## src/rtl/snn_layer_seq.sv

```systemverilog
// snn_layer_seq
// Sequencer for one fully-connected SNN layer. For each output neuron it
// clears the shared MAC, streams N_IN input/weight address pairs (one per
// cycle), waits two back-porch cycles for the memory read, MAC and LUT
// pipeline to settle, then writes the activated result to the destination
// RAM at the neuron index.
//
// Ports:
//   clk       system clock
//   rst_n     asynchronous active-low reset
//   start     begin a layer (sampled only while idle)
//   busy      high whenever the sequencer is not idle
//   done      one-cycle pulse after the last neuron is written
//   in_addr   input-unit RAM read address
//   wt_addr   weight ROM read address
//   mac_clr   synchronous MAC accumulator clear
//   mac_en    MAC accumulate enable (operands valid this cycle)
//   out_addr  destination RAM write address (= neuron index)
//   out_we    destination RAM write enable
module snn_layer_seq #(
    parameter int N_IN   = 784,
    parameter int N_OUT  = 32,
    parameter int IN_AW  = 10,
    parameter int W_AW   = 15,
    parameter int OUT_AW = 5
) (
    input  logic              clk,
    input  logic              rst_n,
    input  logic              start,
    output logic              busy,
    output logic              done,
    output logic [IN_AW-1:0]  in_addr,
    output logic [W_AW-1:0]   wt_addr,
    output logic              mac_clr,
    output logic              mac_en,
    output logic [OUT_AW-1:0] out_addr,
    output logic              out_we
);

    typedef enum logic [2:0] {
        S_IDLE,
        S_CLR,
        S_ACCUM,
        S_BP1,
        S_BP2,
        S_WRITE,
        S_DONE
    } state_t;

    localparam logic [IN_AW-1:0]  K_LAST = IN_AW'(N_IN - 1);
    localparam logic [OUT_AW-1:0] N_LAST = OUT_AW'(N_OUT - 1);

    state_t state;
    state_t state_nxt;

    // in_addr doubles as the input counter k, out_addr as the neuron
    // counter n and wt_addr as the running weight counter w.

    always_comb begin
        state_nxt = state;
        mac_clr   = 1'b0;
        out_we    = 1'b0;
        done      = 1'b0;
        busy      = (state != S_IDLE);
        case (state)
            S_IDLE:  if (start) state_nxt = S_CLR;
            S_CLR: begin
                mac_clr   = 1'b1;
                state_nxt = S_ACCUM;
            end
            S_ACCUM: if (in_addr == K_LAST) state_nxt = S_BP1;
            S_BP1:   state_nxt = S_BP2;
            S_BP2:   state_nxt = S_WRITE;
            S_WRITE: begin
                out_we    = 1'b1;
                state_nxt = (out_addr == N_LAST) ? S_DONE : S_CLR;
            end
            S_DONE: begin
                done      = 1'b1;
                state_nxt = S_IDLE;
            end
            default: state_nxt = S_IDLE;
        endcase
    end

    always_ff @(posedge clk or negedge rst_n) begin
        if (!rst_n) begin
            state    <= S_IDLE;
            mac_en   <= 1'b0;
            in_addr  <= '0;
            wt_addr  <= '0;
            out_addr <= '0;
        end else begin
            state  <= state_nxt;
            // Operands reach the MAC one cycle after their addresses.
            mac_en <= (state == S_ACCUM);
            case (state)
                S_IDLE: if (start) out_addr <= '0;
                S_CLR: begin
                    in_addr <= '0;
                    // First neuron restarts the weight stream; later neurons
                    // continue from the held last address of the previous one.
                    wt_addr <= (out_addr == '0) ? '0 : wt_addr + 1'b1;
                end
                S_ACCUM: begin
                    if (state_nxt == S_ACCUM) begin
                        in_addr <= in_addr + 1'b1;
                        wt_addr <= wt_addr + 1'b1;
                    end
                end
                S_WRITE: if (out_addr != N_LAST) out_addr <= out_addr + 1'b1;
                default: ;
            endcase
        end
    end

endmodule

```

## config.mk

```make
export PLATFORM = ihp-sg13g2
export DESIGN_NAME = snn_layer_seq
export DESIGN_NICKNAME = d
export VERILOG_FILES = /design/src/rtl/snn_layer_seq.sv
export SDC_FILE = /design/constraint.sdc
export NUM_CORES = 1
export LEC_CHECK = 0
export ABC_AREA = 0
export BUFFER_PORTS_ARGS = -buffer_cell sg13g2_buf_2
export CAP_MARGIN = 40
export CORE_ASPECT_RATIO = 0.7
export CORE_UTILIZATION = 50
export DETAILED_ROUTE_END_ITERATION = 16
export GPL_TIMING_DRIVEN = 0
export PLACE_DENSITY = 0.74
export SYNTH_ARGS = -nofsm -noshare
export SYNTH_HDL_FRONTEND = slang
export SYNTH_SLANG_ARGS = --single-unit
```

## constraint.sdc

```tcl
create_clock -name clk -period 1.2 [get_ports clk]
set_input_delay 0.18 -clock clk [delete_from_list [all_inputs] [get_ports clk]]
set_output_delay 0.18 -clock clk [all_outputs]
set_load 0.02 [all_outputs]
```

## ihp-sg13g2_excerpts/config.mk

```make
# From ihp-sg13g2/config.mk (excerpt)
# The design's config.mk overrides what is set with ?=.
export DONT_USE_CELLS += \
sg13g2_lgcp_1 \
sg13g2_sighold \
sg13g2_slgcp_1 \
sg13g2_dfrbp_2
export MIN_ROUTING_LAYER    ?= Metal2
export MAX_ROUTING_LAYER    ?= Metal5
```

## ihp-sg13g2_excerpts/tech.lef

```lef
# From ihp-sg13g2/lef/sg13g2_tech.lef (excerpt)
LAYER Metal1
  TYPE ROUTING ;
  DIRECTION HORIZONTAL ;
  PITCH 0.42 ;
  WIDTH 0.16 ;
END Metal1
LAYER Metal2
  TYPE ROUTING ;
  DIRECTION VERTICAL ;
  PITCH 0.48 ;
  WIDTH 0.20 ;
END Metal2
LAYER Metal3
  TYPE ROUTING ;
  DIRECTION HORIZONTAL ;
  PITCH 0.42 ;
  WIDTH 0.20 ;
END Metal3
LAYER Metal4
  TYPE ROUTING ;
  DIRECTION VERTICAL ;
  PITCH 0.48 ;
  WIDTH 0.20 ;
END Metal4
LAYER Metal5
  TYPE ROUTING ;
  DIRECTION HORIZONTAL ;
  PITCH 0.42 ;
  WIDTH 0.20 ;
END Metal5
# From ihp-sg13g2/lef/sg13g2_stdcell.lef (excerpt)
SITE CoreSite
  CLASS CORE ;
  SIZE 0.48 BY 3.78 ;
END CoreSite
```

## ihp-sg13g2_excerpts/setRC.tcl

```tcl
# From ihp-sg13g2/setRC.tcl (excerpt)
# Resistance in kohm and capacitance in pF, per um of wire. Final timing uses extracted values instead.
set_layer_rc -layer Metal2 -resistance 2.53519E-03 -capacitance 1.69121E-04
set_layer_rc -layer Metal3 -resistance 1.54329E-03 -capacitance 1.82832E-04
set_layer_rc -layer Metal4 -resistance 6.31424E-04 -capacitance 1.66454E-04
set_layer_rc -layer Metal5 -resistance 6.84051E-04 -capacitance 8.57431E-05
set_wire_rc -signal -resistance 2.07259E-03 -capacitance 1.73072E-04
set_wire_rc -clock -resistance 2.48603E-03 -capacitance 1.44812E-04
```

## ihp-sg13g2_excerpts/cells.lib

```liberty
/* Excerpt of the cell library that the flow read, with its values unchanged. Cells: for some kinds
   of gate, the type with the most total area after synthesis of run 1. It also covers part of the
   worst setup path after synthesis of run 1. Some of that path's arcs have their delay table, in
   full. Where several tables fit an arc's edges, the slowest sets its delay; tables that set no
   delay on this path are left out. The other tables are samples, cut to their first index points.
   Everything else is left out. */
/* ihp-sg13g2/lib/sg13g2_stdcell_typ_1p20V_25C.lib */
library (sg13g2_stdcell_typ_1p20V_25C) {
  delay_model : table_lookup;
  capacitive_load_unit (1,pf);
  leakage_power_unit : "1pW";
  time_unit : "1ns";
  voltage_unit : "1V";
  input_threshold_pct_fall : 50;
  input_threshold_pct_rise : 50;
  nom_temperature : 25;
  nom_voltage : 1.2;
  output_threshold_pct_fall : 50;
  output_threshold_pct_rise : 50;
  slew_lower_threshold_pct_fall : 20;
  slew_lower_threshold_pct_rise : 20;
  slew_upper_threshold_pct_fall : 80;
  slew_upper_threshold_pct_rise : 80;
  operating_conditions (sg13g2_stdcell_typ_1p20V_25C) {
    process : 1;
    temperature : 25;
    voltage : 1.2;
  }
  lu_table_template (TIMING_DELAY_7x7ds1) {
    variable_1 : input_net_transition;
    variable_2 : total_output_net_capacitance;
  }
  power_lut_template (passive_POWER_7x1ds1) {
    variable_1 : input_transition_time;
  }
  cell (sg13g2_a21o_1) {
    area : 12.7008;
    pin (X) {
      direction : "output";
      function : "((A1*A2)+B1)";
      timing () {
        related_pin : "B1";
        timing_sense : positive_unate;
        timing_type : combinational;
        when : "(A1 * !A2)";
        cell_rise (TIMING_DELAY_7x7ds1) {
          index_1 ("0.0186, 0.0966, 0.174, 0.3294, 0.6408, 1.263, 2.5074");
          index_2 ("0.001, 0.0234, 0.039, 0.0648, 0.108, 0.18, 0.3");
          values ( \
            "0.0528939, 0.119182, 0.162454, 0.234033, 0.353477, 0.552233, 0.883901", \
            "0.0869486, 0.154797, 0.198204, 0.269648, 0.389098, 0.588219, 0.919637", \
            "0.1082, 0.178382, 0.221807, 0.293328, 0.412742, 0.611809, 0.94361", \
            "0.137853, 0.21279, 0.256154, 0.327663, 0.447181, 0.64617, 0.977618", \
            "0.178423, 0.263195, 0.306937, 0.377996, 0.497731, 0.696729, 1.02797", \
            "0.22932, 0.331993, 0.376173, 0.446838, 0.56613, 0.765371, 1.09687", \
            "0.294517, 0.42102, 0.470715, 0.5439, 0.663556, 0.86313, 1.19448" \
          );
        }
      }
    }
    pin (A1) {
      direction : "input";
      capacitance : 0.00271758;
      rise_capacitance : 0.00270998;
      fall_capacitance : 0.00272519;
    }
    pin (A2) {
      direction : "input";
      capacitance : 0.00280734;
      rise_capacitance : 0.00285139;
      fall_capacitance : 0.00276328;
    }
    pin (B1) {
      direction : "input";
      capacitance : 0.00263163;
      rise_capacitance : 0.00269596;
      fall_capacitance : 0.00256731;
    }
  }
  cell (sg13g2_and4_1) {
    area : 14.5152;
    pin (X) {
      direction : "output";
      function : "(A*B*C*D)";
      timing () {
        related_pin : "B";
        timing_sense : positive_unate;
        timing_type : combinational;
        cell_rise (TIMING_DELAY_7x7ds1) {
          index_1 ("0.0186, 0.0966, 0.174, 0.3294, 0.6408, 1.263, 2.5074");
          index_2 ("0.001, 0.0234, 0.039, 0.0648, 0.108, 0.18, 0.3");
          values ( \
            "0.127583, 0.210797, 0.255763, 0.328406, 0.44857, 0.647727, 0.979931", \
            "0.157046, 0.240545, 0.285983, 0.35858, 0.478557, 0.678141, 1.0117", \
            "0.18056, 0.26552, 0.311143, 0.383898, 0.504006, 0.703886, 1.036", \
            "0.217087, 0.304998, 0.350972, 0.42413, 0.544678, 0.744496, 1.07682", \
            "0.270831, 0.3647, 0.411112, 0.48413, 0.604255, 0.804193, 1.13718", \
            "0.345623, 0.453648, 0.501508, 0.574126, 0.69408, 0.894551, 1.22651", \
            "0.453219, 0.583462, 0.636456, 0.712449, 0.833553, 1.03429, 1.36555" \
          );
        }
      }
    }
    pin (A) {
      direction : "input";
      capacitance : 0.00236977;
      rise_capacitance : 0.0023564;
      fall_capacitance : 0.00238314;
    }
    pin (B) {
      direction : "input";
      capacitance : 0.00249579;
      rise_capacitance : 0.00253026;
      fall_capacitance : 0.00246131;
    }
    pin (C) {
      direction : "input";
      capacitance : 0.00249119;
      rise_capacitance : 0.00253497;
      fall_capacitance : 0.00244741;
    }
    pin (D) {
      direction : "input";
      capacitance : 0.00249915;
      rise_capacitance : 0.00255237;
      fall_capacitance : 0.00244592;
    }
  }
  cell (sg13g2_dfrbpq_1) {
    area : 48.9888;
    cell_leakage_power : 510.516;
    pin (Q) {
      direction : "output";
      function : "IQ";
    }
    pin (CLK) {
      direction : "input";
      capacitance : 0.00276968;
      rise_capacitance : 0.00296935;
      fall_capacitance : 0.00253673;
      internal_power () {
        rise_power (passive_POWER_7x1ds1) {
          index_1 ("0.0186, 0.0966");
          values ( \
            "0.0110468, 0.0106605" \
          );
        }
      }
    }
    pin (D) {
      direction : "input";
      capacitance : 0.00141962;
      rise_capacitance : 0.00140953;
      fall_capacitance : 0.00142972;
    }
    pin (RESET_B) {
      direction : "input";
      capacitance : 0.00508666;
      rise_capacitance : 0.00509659;
      fall_capacitance : 0.00507838;
    }
    ff (IQ,IQN) {
      clear : "RESET_B'";
      clocked_on : "CLK";
      next_state : "D";
    }
  }
  cell (sg13g2_nand3b_1) {
    area : 12.7008;
    cell_leakage_power : 134.524;
    pin (Y) {
      direction : "output";
      function : "!(!A_N*B*C)";
    }
    pin (A_N) {
      direction : "input";
      capacitance : 0.00222256;
      rise_capacitance : 0.00225252;
      fall_capacitance : 0.00219259;
    }
    pin (B) {
      direction : "input";
      capacitance : 0.00297309;
      rise_capacitance : 0.00307879;
      fall_capacitance : 0.00286738;
    }
    pin (C) {
      direction : "input";
      capacitance : 0.00298984;
      rise_capacitance : 0.00311115;
      fall_capacitance : 0.00286853;
    }
  }
  cell (sg13g2_nand4_1) {
    area : 10.8864;
    pin (Y) {
      direction : "output";
      function : "!(A*B*C*D)";
      timing () {
        related_pin : "D";
        timing_sense : negative_unate;
        timing_type : combinational;
        cell_fall (TIMING_DELAY_7x7ds1) {
          index_1 ("0.0186, 0.0966, 0.174, 0.3294, 0.6408, 1.263, 2.5074");
          index_2 ("0.001, 0.0234, 0.039, 0.0648, 0.108, 0.18, 0.3");
          values ( \
            "0.0829563, 0.26089, 0.383439, 0.585524, 0.924268, 1.4886, 2.429", \
            "0.108794, 0.289985, 0.412895, 0.615797, 0.954387, 1.51909, 2.45905", \
            "0.1265, 0.313436, 0.436884, 0.639755, 0.978807, 1.54337, 2.48389", \
            "0.15249, 0.354015, 0.480567, 0.684932, 1.02435, 1.58912, 2.53059", \
            "0.187634, 0.422377, 0.557601, 0.77073, 1.11463, 1.68012, 2.62139", \
            "0.228723, 0.531543, 0.685669, 0.918641, 1.28188, 1.86062, 2.80524", \
            "0.284925, 0.693449, 0.885356, 1.15815, 1.56272, 2.18255, 3.1595" \
          );
        }
      }
    }
    pin (A) {
      direction : "input";
      capacitance : 0.00287103;
      rise_capacitance : 0.00290247;
      fall_capacitance : 0.00283958;
    }
    pin (B) {
      direction : "input";
      capacitance : 0.00301034;
      rise_capacitance : 0.00310698;
      fall_capacitance : 0.00291369;
    }
    pin (C) {
      direction : "input";
      capacitance : 0.00302907;
      rise_capacitance : 0.00313842;
      fall_capacitance : 0.00291972;
    }
    pin (D) {
      direction : "input";
      capacitance : 0.00299934;
      rise_capacitance : 0.00312127;
      fall_capacitance : 0.00287742;
    }
  }
  cell (sg13g2_nor2_1) {
    area : 7.2576;
    cell_leakage_power : 82.9235;
    pin (Y) {
      direction : "output";
      function : "!(A+B)";
    }
    pin (A) {
      direction : "input";
      capacitance : 0.00304068;
      rise_capacitance : 0.00301218;
      fall_capacitance : 0.00306918;
    }
    pin (B) {
      direction : "input";
      capacitance : 0.00291906;
      rise_capacitance : 0.00299277;
      fall_capacitance : 0.00284534;
    }
  }
  cell (sg13g2_o21ai_1) {
    area : 9.072;
    cell_leakage_power : 126.64;
    pin (Y) {
      direction : "output";
      function : "!((A1+A2)*B1)";
    }
    pin (A1) {
      direction : "input";
      capacitance : 0.00337155;
      rise_capacitance : 0.00346418;
      fall_capacitance : 0.00327892;
    }
    pin (A2) {
      direction : "input";
      capacitance : 0.0033406;
      rise_capacitance : 0.00352754;
      fall_capacitance : 0.00315366;
    }
    pin (B1) {
      direction : "input";
      capacitance : 0.00320963;
      rise_capacitance : 0.00329962;
      fall_capacitance : 0.00311964;
    }
  }
  cell (sg13g2_xor2_1) {
    area : 14.5152;
    cell_leakage_power : 184.817;
    pin (X) {
      direction : "output";
      function : "(A^B)";
    }
    pin (A) {
      direction : "input";
      capacitance : 0.00574527;
      rise_capacitance : 0.00581365;
      fall_capacitance : 0.00567688;
    }
    pin (B) {
      direction : "input";
      capacitance : 0.00513561;
      rise_capacitance : 0.00521677;
      fall_capacitance : 0.00505445;
    }
  }
}
```

# Word level (Yosys, flattened, before mapping)
# Index checks and enable logic that the tools add are counted.
# word_totals
n_memories,0
mem_bits_ro,0
reg_bits,34
word_cells,43
mem_bits_rw,0
latch_bits,0
# op_classes
div_mod_pow,0
eq_ne,13
order_cmp,0
n_addsub,3
mul,0
muxes,15
n_reduce_logical,7
n_shift,0
n_bitwise,0
# op_table
operator,n
2-to-1 mux 15 bit,2
case mux 15 bit (2 select lines),1
case mux 10 bit (2 select lines),1
case mux 3 bit (6 select lines),1
adder 15 x 1 -> 15 bit (second input constant),1
adder 10 x 1 -> 10 bit (second input constant),1
== test 10 bit (second input constant),1
2-to-1 mux 10 bit,1
2-to-1 mux 5 bit,2
case mux 5 bit (2 select lines),1
== test 3 x 2 -> 1 bit (second input constant),3
== test 3 bit (second input constant),3
2-to-1 mux 3 bit,3
adder 5 x 1 -> 5 bit (second input constant),1
== test 5 bit (second input constant),1
logical NOT 5 bit,1
inequality test 5 bit (second input constant),1
inequality test 2 bit (second input constant),2
nonzero test 2 bit,2
== test 3 x 1 -> 1 bit (second input constant),1
logical NOT 3 bit,1
2-to-1 mux 1 bit,3
AND reduction 3 bit,1
nonzero test 3 bit,1
2 further kinds,2

# Depth between registers and ports, before layout
# Gate-level depths: netlist of run 1.
# logic_depth
depth_word,6
ltp_mapped,9
ltp_nobuf,5

# Worst setup path after synthesis of run 1
# Ideal clock, no wire load.
# synth_path
path_type,register to register
from,register in_addr[0]
to,register wt_addr[9]
arrival_ns,1.202
path_buffers,3
setup_time_ns,0.122
stages_incl_launch_ff,9
setup_slack_ns,-0.124
cell_sequence,dfrbpq_1 and4_1 buf_2 nand4_1 nand2_2 a21o_1 buf_8 buf_8 o21ai_1
# synth_between
elab_chain_cells,6
# synth_rtl
item,line,rtl
from (decl),32,"output logic [IN_AW-1:0] in_addr,"
from (signal assigned),107,in_addr <= in_addr + 1'b1;
== test 10 bit,71,S_ACCUM: if (in_addr == K_LAST) state_nxt = S_BP1;
2-to-1 mux 3 bit,71,
case mux 3 bit (6 select lines),65,case (state)
== test 3 x 2 -> 1 bit,106,if (state_nxt == S_ACCUM) begin
inequality test 2 x 1 -> 1 bit (no source line),-,
AND reduction 2 bit (no source line),-,
to (signal assigned),103,wt_addr <= (out_addr == '0) ? '0 : wt_addr + 1'b1;
to (signal assigned),108,wt_addr <= wt_addr + 1'b1;
to (decl),33,"output logic [W_AW-1:0] wt_addr,"
# No other way between the ends.
# A chain may end at the register's enable or synchronous reset.

# Final worst setup path of run 1
# layout_path
from,register state[1]
to,register wt_addr[0]
# layout_between
elab_chain_cells,5
# layout_rtl
item,line,rtl
from (decl),53,state_t state;
from (signal assigned),94,state <= state_nxt;
"== test 3 bit, or another cell as far along",65,
case mux 3 bit (6 select lines),65,
== test 3 x 2 -> 1 bit,106,
inequality test 2 x 1 -> 1 bit (no source line),-,
AND reduction 2 bit (no source line),-,
# Parallel ways exist; a longest one is shown, timed or not.

# Cells and area after synthesis of run 1, for the excerpt's cell types
# synth_cell_usage
cell_type,n,area_um2
dfrbpq_1,34,1665.6
o21ai_1,37,335.7
nand3b_1,12,152.4
nor2_1,19,137.9
xor2_1,9,130.6
nand4_1,6,65.3
and4_1,3,43.5
a21o_1,3,38.1
other types (19),85,801.6
total,208,3370.8

# Slew, load and delay along the worst setup path after synthesis of run 1
# Ideal clock, no wire load.
# synth_path_start
path_type,register to register
launch_clock_arrival_ns,0.0000
# synth_path_arcs
cell_type,arc,edge_in_out,in_slew_ns,fanout,load_cap_pF,cell_delay_ns,out_arrival_ns
dfrbpq_1,CLK to Q,rise to rise,0.0000,5,0.0331,0.2395,0.2395
and4_1,B to X,rise to rise,0.1421,1,0.0027,0.1771,0.4166
buf_2,A to X,rise to rise,0.0394,6,0.0173,0.0912,0.5078
nand4_1,D to Y,rise to fall,0.0474,6,0.0200,0.2447,0.7525
nand2_2,A to Y,fall to rise,0.2545,8,0.0261,0.1285,0.8810
a21o_1,B1 to X,rise to rise,0.1048,1,0.0087,0.1126,0.9936
buf_8,A to X,rise to rise,0.0524,6,0.0260,0.0821,1.0758
buf_8,A to X,rise to rise,0.0280,10,0.0347,0.0736,1.1494
o21ai_1,A1 to Y,rise to fall,0.0310,1,0.0014,0.0525,1.2018
# synth_capture
arrival_ns,1.2018
required_time_ns,1.0776
setup_slack_ns,-0.1242

==> results of run 1 <==
[registers in the layout (all words and copies together), names as in the netlist]
name      flops
wt_addr      15
out_addr      5
in_addr      10
state         3
mac_en        1
[layout make-up]
| class | count | area share [%] |
|---|---|---|
| buffer | 7 | 3.54 |
| clock buffer | 9 | 2.87 |
| clock inverter | 6 | 0.716 |
| inverter | 7 | 0.875 |
| multi-input combinational | 157 | 35.7 |
| sequential | 34 | 36.9 |
| timing repair buffer | 85 | 19.5 |
[cell families after synthesis]
kind of cell	share of synthesized area, %
buf+inv	4.47
simple gates	24.1
compound gates	17.2
flops	49.4
xor+xnor	4.31
mux	0.538
[routing by layer]
metal,up-vias,GRT usage [%],share of wire (%),routed length (um)
Metal5,-,0,0.68,52
Metal4,3,0.205,4.2,324
Metal1,965,-,-,-
Metal3,50,12.2,44,3390
Metal2,871,17.5,51,3890
[worst min-delay path by stage]
stage,cells after the start,from,endpoint
after floorplan,0,rst_n,in_addr[4]
after global placement,2,wt_addr[14],wt_addr[14]
after detailed placement,2,wt_addr[14],wt_addr[14]
after CTS,4,start,out_addr[4]
after global routing,4,start,out_addr[4]
final,4,start,out_addr[4]
[placed cells by master (no fill, tap or decap), types with 2 or more instances in the layout]
cell and n:
a21o_1 3, nor2_2 3, a22oi_1 9, or2_1 2
nand2_1 7, nand3b_1 12, nand2b_1 7, xor2_1 9
a21oi_1 10, dfrbpq_2 9, buf_8 8, nor2_1 16
nand4_1 6, inv_1 12, nand3_1 12, dfrbpq_1 25
o21ai_1 37, nor4_2 3, a21oi_2 2, buf_16 4
nor3_1 2, and4_1 2, buf_2 42, buf_1 35
buf_4 12, and2_1 5
[power groups by stage]
stage               registers (mW)  clock network (mW)  logic, mW
CTS                           1.48               0.579     0.0233
finish                        1.48               0.568     0.0226
global placement              1.50                   0     0.0183
global route                  1.48               0.628     0.0260
detailed placement            1.50                   0     0.0229
floorplan                     1.50                   0    0.00133
[worst min-delay path, stage by stage]
cell,delay [ps]
buf_2,60
inv_1,40
nor3_1,50
o21ai_1,70
[through the flow]
step / power, mW / instance area, um^2 / std cells / setup TNS (ps)
floorplan: 1.50 / 3410 / 208 / -507
global placement: 1.51 / 3750 / 245 / -2980
detailed placement: 1.52 / 3860 / 260 / -6610
CTS: 2.08 / 4190 / 283 / 0
global route: 2.13 / 4560 / 305 / -971
finish: 2.07 / 4560 / 305 / 0
[what timing repair did]
item                       in CTS  in global routing
setup buffers                  11                 22
setup endpoints to repair      25                 24
pin swaps                       7                 18
gates resized for setup        26                 26
==> results by group, run 1 <==
Critical path
  • Worst path arrival time: 1280 ps
  • Worst path bufs/invs: 4
  • CP Depth: 9
  • Crit start category: flip-flop
  • Slowest stage delay, CP: 200 ps
  • Worst Setup SP: state[1]
  • WP data required: 1290 ps
  • Worst path slowest cell: dfrbpq_2
  • CP cell instances: buf_8, xor2_1, and2_2, nand2_2, a21o_1, buf_8, buf_16, buf_16, o21ai_1
  • CP delay by family, top: buffers and inverters
  • R2R cell count: 9
  • R2r endpoint: wt_addr[0]
  • WS Path Type: flip-flop to flip-flop
  • Worst reg-to-reg setup slack: 7 ps
  • Worst Setup EP: wt_addr[0]
  • Critical Path End Type: flip-flop
  • Crit-path max FO: 8
  • Worst flop-to-flop path startpoint: state[1]

Clock network
  • Root buffer cell: buf_4
  • Clock Sinks: 34
  • Clock Latency Late Sink: 220 ps
  • Clock slew at reported path FFs: 40 ps
  • Hold buffers post-CTS: 0
  • Clock buffer depth: 2
  • CTS tree: done
  • Num CTS Buffers: 9
  • # H-tree levels: 3

Cells and area
  • Fin util: 72.8%
  • Area of the multi-input gates: 1630 um^2
  • Number of diodes: 0
  • NumNets Final: 304
  • Layout cell share with drive strength beyond 1: 29.2%
  • Sequential cell area: 1680 um^2
  • Fillers: 290
  • Synthesis-to-layout area growth: 35.3%

Timing
  • Fmax: 838 MHz
  • Tmin final: 1190 ps
  • Slew headroom: 90.3%
  • Worst Max-Slew Pin Slew: 244 ps
  • Worst Hold Margin: 238 ps
  • PnR worst setup slack: 6.71 ps
  • Unrepaired setup endpoints after global routing: yes
  • Final Cycle Share: 99.4%
  • Max-fanout violation count: 0
  • Final Hold Fails: 0
  • Number of setup violations in the final report: 0
  • Pins over their slew limit: 0
  • Worst Clk Skew: 5.16 ps

Floorplanning
  • Width of the die: 133 um
  • # rows: 17
  • Die height: 104 um
  • I/O pin cnt: 38
  • Core Area: 6260 um^2
  • Tap cell count: 0
  • Die area: 13800 um^2
  • Initial Utilization: 53.8%

Pwr
  • Clock share of power: 27.4%
  • Sw frac: 14.3%
  • Maximum vdd drop: 3.51 mV
  • PD cells: 454 nW/um^2
  • Sequential Power Share: 71.5%
  • Int Power: 1.77 mW
  • Gate power share: 1.1%
  • Net Sw Power: 0.296 mW
  • Pleak: 140 nW

Logic synthesis
  • Yosys cell types: 27
  • Yosys top cell area share: 49.4%
  • Post-synthesis register bit count: 34
  • Netlist Area Pre-Place: 3370 um^2
  • Area leader, netlist: dfrbpq_1
  • Register area share after synthesis: 49.4%
  • Top_reg_cell synth: dfrbpq_1
  • Synth area leaders: dfrbpq_1, o21ai_1, nand3b_1, nor2_1, xor2_1
  • Mapped Nets: 211
  • Cell with the most instances after synthesis: o21ai_1
  • Commonest cells post-synth: o21ai_1, dfrbpq_1, nor2_1
  • Mapped Cells: 208
  • Post-Syn Area per Cell: 16.2 um^2
  • Synth warn: 1

Global route
  • Vias in the first global route: 1790
  • Largest net degree at the start of global routing: 9
  • Grt ovf: 0
  • GR Util All Layers: 7.31%
  • Initial antenna violation count: 0
  • Global-route wire length before repair: 11300 um

Hold path
  • Tightest Hold Check Type: primary input to flip-flop

Routing
  • Number of nets still failing antenna checks after routing: 0
  • Mean number of vias per cell: 6.19
  • DR WL/cell: 25.1 um
  • Vias: 1889
  • Drt total wl: 7650 um
  • Drt first pass iters: 4
  • # DRC: 0
  • Initial DRC Count: 112

Job
  • Max-cap viol count: 0

Status
  • Outcome: finished clean

Placed design
  • DP HPWL: 5050 um
  • IO buf count: 37
  • Final Wtd Congestion: 0.515
  • Pre-CTS setup slack: -514 ps
(Power assumes the default switching activity.)
==> inputs of run 2 (changes only) <==
--- a/config.mk
+++ b/config.mk
@@ -8,7 +8,7 @@
 export ABC_AREA = 0
 export BUFFER_PORTS_ARGS = -buffer_cell sg13g2_buf_2
 export CAP_MARGIN = 40
-export CORE_ASPECT_RATIO = 0.7
+export CORE_ASPECT_RATIO = 1.1
 export CORE_UTILIZATION = 50
 export DETAILED_ROUTE_END_ITERATION = 16
 export GPL_TIMING_DRIVEN = 0
==> run 2 against run 1 <==
  * Register-to-register slack improved by 20 ps
  * Utilization decreased by 2.8 points
  * Flip-flop and latch count unchanged
  * Sequential share of layout area increased by 0.28 points
  * Sequential power about the same
  * Hold slack improved by 14 ps
  * Critical path type unchanged
  * Largest power group unchanged
  * Highest routed layer is now Metal4
==> results by group, run 2 (same netlist as run 1, synthesis figures left out) <==
Routing
  • Drt first pass iters: 4 (unchanged)
  • DR WL/cell: 24.0 um (was 25.1 um)
  • Drt total wl: 7470 um (was 7650 um)
  • Mean number of vias per cell: 6.06 (was 6.19)
  • # DRC: 0 (unchanged)
  • Number of nets still failing antenna checks after routing: 0 (unchanged)
  • Vias: 1891 (was 1889)
  • Initial DRC Count: 140 (was 112)

Cells and area
  • Synthesis-to-layout area growth: 34.2% (was 35.3%)
  • Max FFs per register: 15 (unchanged)
  • Fin util: 70.0% (was 72.8%)
  • Layout Cells excl Fill: 312 (was 305)
  • Largest regs: wt_addr: 15 flops, in_addr: 10 flops, out_addr: 5 flops (unchanged)
  • Commonest non-fill, non-tap cell in the layout: buf_2 (unchanged)
  • Reg with most FFs: wt_addr (unchanged)
  • Final Cell Area: 4530 um^2 (was 4560 um^2)
  • Fillers: 316 (was 290)
  • NumNets Final: 311 (was 304)
  • Number of diodes: 0 (unchanged)
  • Layout cell share with drive strength beyond 1: 28.2% (was 29.2%)
  • Most frequent cells in the layout: buf_2, buf_1, o21ai_1, dfrbpq_1, nor2_1 (was buf_2, o21ai_1, buf_1, dfrbpq_1, nor2_1)

Placed design
  • IO buf count: 37 (unchanged)
  • DP HPWL: 5080 um (was 5050 um)
  • Final Wtd Congestion: 0.486 (was 0.515)
  • Placed Area: 3860 um^2 (unchanged)
  • Placed cell count: 260 (unchanged)

Floorplanning
  • Initial Utilization: 52.1% (was 53.8%)
  • Die area: 13700 um^2 (was 13800 um^2)
  • Width of the die: 113 um (was 133 um)
  • Tap cell count: 0 (unchanged)
  • # rows: 22 (was 17)
  • I/O pin cnt: 38 (unchanged)
  • Core Area: 6470 um^2 (was 6260 um^2)
  • Die height: 121 um (was 104 um)

Timing
  • Pins over their slew limit: 0 (unchanged)
  • Max-fanout violation count: 0 (unchanged)
  • Tmin final: 1170 ps (was 1190 ps)
  • Final Cycle Share: 97.5% (was 99.4%)
  • Number of setup violations in the final report: 0 (unchanged)
  • Worst Hold Margin: 252 ps (was 238 ps)
  • Final Hold Fails: 0 (unchanged)
  • Worst Clk Skew: 6.51 ps (was 5.16 ps)
  • Slew headroom: 90.2% (was 90.3%)
  • Fmax: 854 MHz (was 838 MHz)
  • Unrepaired setup endpoints after global routing: yes (unchanged)
  • Worst Max-Slew Pin Slew: 245 ps (was 244 ps)

Critical path
  • R2R cell count: 8 (was 9)
  • Worst path arrival time: 1270 ps (was 1280 ps)
  • Worst flop-to-flop path startpoint: out_addr[0] (was state[1])
  • Crit start category: flip-flop (unchanged)
  • CP cell instances: buf_4, or4_1, a21oi_2, buf_2, buf_4, a22oi_1, o21ai_1, o21ai_1 (was buf_8, xor2_1, and2_2, nand2_2, a21o_1, buf_8, buf_16, buf_16, o21ai_1)
  • Crit-path max FO: 8 (unchanged)
  • Worst path slowest cell: or4_1 (was dfrbpq_2)
  • Critical Path End Type: flip-flop (unchanged)
  • Worst reg-to-reg setup slack: 30 ps (was 7 ps)
  • WP data required: 1300 ps (was 1290 ps)
  • R2r endpoint: wt_addr[13] (was wt_addr[0])
  • Slowest stage delay, CP: 210 ps (was 200 ps)
  • WS Path Type: flip-flop to flip-flop (unchanged)

Hold path
  • Worst hold path depth: 4 (unchanged)
  • Hold_sp: start (unchanged)
  • Worst hold endpoint: out_addr[4] (unchanged)
  • Tightest Hold Check Type: primary input to flip-flop (unchanged)

Pwr
  • Pleak: 154 nW (was 140 nW)
  • PD cells: 458 nW/um^2 (was 454 nW/um^2)
  • Maximum vdd drop: 4.46 mV (was 3.51 mV)
  • Overall power: 2.07 mW (about the same)

Clock network
  • Clock Latency Late Sink: 220 ps (about the same)
  • CTS tree: done (unchanged)
  • Clock slew at reported path FFs: 40 ps (about the same)
  • Clock buffer depth: 2 (unchanged)
  • Num CTS Buffers: 9 (unchanged)
  • Clock Sinks: 34 (unchanged)
  • Root buffer cell: buf_4 (unchanged)
  • Hold buffers post-CTS: 0 (unchanged)
  • # H-tree levels: 3 (unchanged)

Global route
  • Initial antenna violation count: 0 (unchanged)
  • Global-route wire length before repair: 11300 um (about the same)
  • Grt ovf: 0 (unchanged)
  • Largest net degree at the start of global routing: 9 (unchanged)
  • GR Util All Layers: 7.63% (was 7.31%)
  • Vias in the first global route: 1763 (was 1790)

Job
  • Max-cap viol count: 0 (unchanged)

Status
  • Outcome: finished clean (unchanged)
[run 2: timing repair]
action / 4_1_cts / 5_1_grt
setup endpoints to repair: 25 / 27
pin swaps: 7 / 12
gates resized for setup: 29 / 17
setup buffers: 13 / 28
[run 2: per-layer routing]
metal	routed length [um]	track usage, %	share of wire [%]
Metal3	2920	9.98	39
Metal2	4200	22.1	56
Metal5	0	0	0
Metal4	349	0	4.7
[run 2: layout make-up]
cell class | count | area (um^2) | share of cell area, %
flip-flops and latches | 34 | 1680 | 37.2
plain buffers | 7 | 140 | 3.09
inverters | 7 | 41.7 | 0.922
clock inverters | 6 | 32.7 | 0.722
multi-input cells | 157 | 1610 | 35.7
clock buffers | 9 | 131 | 2.89
repair buffers | 92 | 884 | 19.5
[run 2: power by group]
part	internal, mW	switching (mW)
clock network	0.289	0.279
registers	1.48	0
logic	0.00467	0.0173
total	1.77	0.296
[run 2: how the worst max path moves through the flow]
stage | cells past startpoint | end | slack (ps) | start
6_report | 8 | wt_addr[13] | 30 | out_addr[0]
5_1_grt | 9 | wt_addr[6] | -70 | state[1]
4_1_cts | 9 | wt_addr[6] | 2 | state[1]
3_5_place_dp | 10 | wt_addr[0] | -520 | state[1]
3_3_place_gp | 8 | wt_addr[7] | -220 | in_addr[0]
2_1_floorplan | 8 | wt_addr[0] | -60 | in_addr[1]
[run 2: worst max-delay path: cells and delay by family, from the launching register on]
family	cells	cell delay, ps
AOI/OAI and AO/OA	4	370
buffers and inverters	3	300
and+or+nand+nor	1	210
DFF	1	180
[run 2: stage by stage]
stage / setup slack [ps] / setup TNS [ps]
6_report: 29.6 / 0
2_1_floorplan: -56.0 / -507
4_1_cts: 1.60 / 0
3_5_place_dp: -519 / -6630
3_3_place_gp: -222 / -3000
5_1_grt: -69.5 / -521
==> inputs of run 3 (changes only) <==
--- a/config.mk
+++ b/config.mk
@@ -10,6 +10,7 @@
 export CAP_MARGIN = 40
 export CORE_ASPECT_RATIO = 1.1
 export CORE_UTILIZATION = 50
+export CTS_BUF_LIST = sg13g2_buf_8 sg13g2_buf_16
 export DETAILED_ROUTE_END_ITERATION = 16
 export GPL_TIMING_DRIVEN = 0
 export PLACE_DENSITY = 0.74
==> run 3 against run 2 <==
  * The run now ends with negative setup slack unresolved
  * Critical path depth shrank 3
  * Wire length shrank 1.6%
  * Non-clock buffer count down 12
  * Hold slack improved by 54 ps
  * Power grew 16%
  * Combinational power is essentially flat
  * Sequential power hardly changed
  * Worst setup slack got worse by 34 ps
  * Sequential share of layout area increased by 0.40 points
  * Clock skew is 3.2 ps lower
  * Critical path type unchanged
==> results by group, run 3 (same netlist as run 1, synthesis figures left out) <==
Critical path
  • WS Path Type: flip-flop to flip-flop (unchanged)
  • Worst path arrival time: 1250 ps (was 1270 ps)
  • Crit start category: flip-flop (unchanged)
  • CP cell instances: nand3_1, nor4_2, a22oi_1, o21ai_1, o21ai_1 (was buf_4, or4_1, a21oi_2, buf_2, buf_4, a22oi_1, o21ai_1, o21ai_1)
  • Worst path slowest cell: nor4_2 (was or4_1)
  • Crit-path max FO: 7 (was 8)
  • WP data required: 1250 ps (was 1300 ps)
  • Cell mode on critical path: o21ai_1
  • Critical Path End Type: flip-flop (unchanged)
  • Slowest stage delay, CP: 280 ps (was 210 ps)

Cells and area
  • Most frequent cells in the layout: buf_2, o21ai_1, buf_1, dfrbpq_1, nor2_1 (was buf_2, buf_1, o21ai_1, dfrbpq_1, nor2_1)
  • Fin util: 69.4% (was 70.0%)
  • Reg with most FFs: wt_addr (unchanged)
  • NumNets Final: 299 (was 311)
  • Largest regs: wt_addr: 15 flops, in_addr: 10 flops, out_addr: 5 flops (unchanged)
  • Commonest non-fill, non-tap cell in the layout: buf_2 (unchanged)
  • Number of diodes: 0 (unchanged)
  • Max FFs per register: 15 (unchanged)
  • Final Cell Area: 4490 um^2 (was 4530 um^2)
  • Layout Cells excl Fill: 300 (was 312)
  • Synthesis-to-layout area growth: 33.1% (was 34.2%)
  • Layout cell share with drive strength beyond 1: 29.7% (was 28.2%)

Clock network
  • CTS tree: done (unchanged)
  • Root buffer cell: buf_8 (was buf_4)
  • Clock Latency Late Sink: 170 ps (was 220 ps)
  • Clock Sinks: 34 (unchanged)
  • Clock buffer depth: 2 (unchanged)
  • Clock slew at reported path FFs: 30 ps (was 40 ps)
  • Num CTS Buffers: 9 (unchanged)
  • # H-tree levels: 3 (unchanged)

Placed design
  • Placed cell count: 260 (unchanged)
  • DP HPWL: 5080 um (unchanged)
  • IO buf count: 37 (unchanged)
  • Final Wtd Congestion: 0.486 (unchanged)
  • Pre-CTS setup slack: -519 ps (unchanged)
  • Placed Area: 3860 um^2 (unchanged)

Global route
  • Grt ovf: 0 (unchanged)
  • GR Util All Layers: 7.69% (was 7.63%)
  • Vias in the first global route: 1764 (was 1763)
  • Initial antenna violation count: 0 (unchanged)
  • Largest net degree at the start of global routing: 9 (unchanged)
  • Global-route wire length before repair: 11500 um (was 11300 um)

Timing
  • Final Hold Fails: 0 (unchanged)
  • Worst Max-Slew Pin Slew: 260 ps (was 245 ps)
  • Worst Hold Margin: 306 ps (was 252 ps)
  • Tmin final: 1200 ps (was 1170 ps)
  • Total negative setup slack: -4.23 ps (was 0 ps)
  • PnR worst setup slack: -4.23 ps (was 29.6 ps)
  • Slew headroom: 89.6% (was 90.2%)
  • Fmax: 830 MHz (was 854 MHz)
  • Worst Clk Skew: 3.26 ps (was 6.51 ps)
  • Max-fanout violation count: 0 (unchanged)
  • Pins over their slew limit: 0 (unchanged)
  • Final Cycle Share: 100% (was 97.5%)
  • Number of setup violations in the final report: 1 (was 0)
  • Unrepaired setup endpoints after global routing: yes (unchanged)

Status
  • Outcome: finished, violations left (was finished clean)
  • Failing checks: negative setup slack

Pwr
  • Overall power: 2.40 mW (was 2.07 mW)
  • Maximum vdd drop: 5.88 mV (was 4.46 mV)
  • PD cells: 536 nW/um^2 (was 458 nW/um^2)
  • Pleak: 156 nW (was 154 nW)

Job
  • Max-cap viol count: 0 (unchanged)

Floorplanning
  • Die height: 121 um (unchanged)
  • Width of the die: 113 um (unchanged)
  • Initial Utilization: 52.1% (unchanged)
  • Die area: 13700 um^2 (unchanged)
  • Core Area: 6470 um^2 (unchanged)
  • Tap cell count: 0 (unchanged)
  • I/O pin cnt: 38 (unchanged)
  • # rows: 22 (unchanged)

Routing
  • Drt first pass iters: 4 (unchanged)
  • DR WL/cell: 24.5 um (was 24.0 um)
  • Initial DRC Count: 139 (was 140)
  • # DRC: 0 (unchanged)
  • Vias: 1865 (was 1891)
  • Number of nets still failing antenna checks after routing: 0 (unchanged)
  • Mean number of vias per cell: 6.22 (was 6.06)
  • Drt total wl: 7350 um (was 7470 um)

Hold path
  • Tightest Hold Check Type: primary input to flip-flop (unchanged)
==> run 3: cell count changes in the layout (fill, tap and decap cells not counted), sizes merged <==
cell and change:
buf -12
==> run 3: worst paths after layout <==
path	start	to	slack, ps	cells past startpoint
hold reg to reg	out_addr[0]	out_addr[0]	320	1
setup / recovery	wt_addr[5]	wt_addr[13]	-4	5
max in group asynchronous	rst_n	wt_addr[11]	470	3
hold / removal	start	out_addr[4]	310	4
min in group asynchronous	rst_n	wt_addr[8]	400	2
setup reg to reg	wt_addr[5]	wt_addr[13]	-4	5
==> run 3: layer usage <==
layer / track usage, % / vias up / wire length (um)
Metal1: - / 953 / -
Metal2: 22.5 / 839 / 4110
Metal3: 9.90 / 73 / 2900
Metal4: 0 / 0 / 341
Metal5: 0 / - / 0
==> run 3: critical path: cells and delay by family, from the launching register on <==
kind,cells,cell delay (ps)
AOI/OAI and AO/OA,3,340
DFF,1,250
and+or+nand+nor,2,500
==> run 3: repair_timing <==
action / in CTS / in global routing
setup endpoints to repair: 24 / 26
hold buffers: 0 / 0
resized for setup: 25 / 18
cloned: 0 / 0
pin swaps: 7 / 11
setup buffers: 14 / 14
==> run 3: cell type report <==
class | instances | area, um^2
Fill cell | 316 | 1980
Inverter | 7 | 38.1
Sequential cell | 34 | 1690
Clock inverter | 6 | 32.7
Clock buffer | 9 | 212
Timing Repair Buffer | 80 | 773
Multi-Input combinational cell | 157 | 1620
Buffer | 7 | 125
==> run 3: power by group <==
group	internal (mW)	total [mW]	switching [mW]
registers	1.49	1.49	0
clock network	0.565	0.895	0.331
logic	0.00467	0.0223	0.0176
total	2.05	2.40	0.348
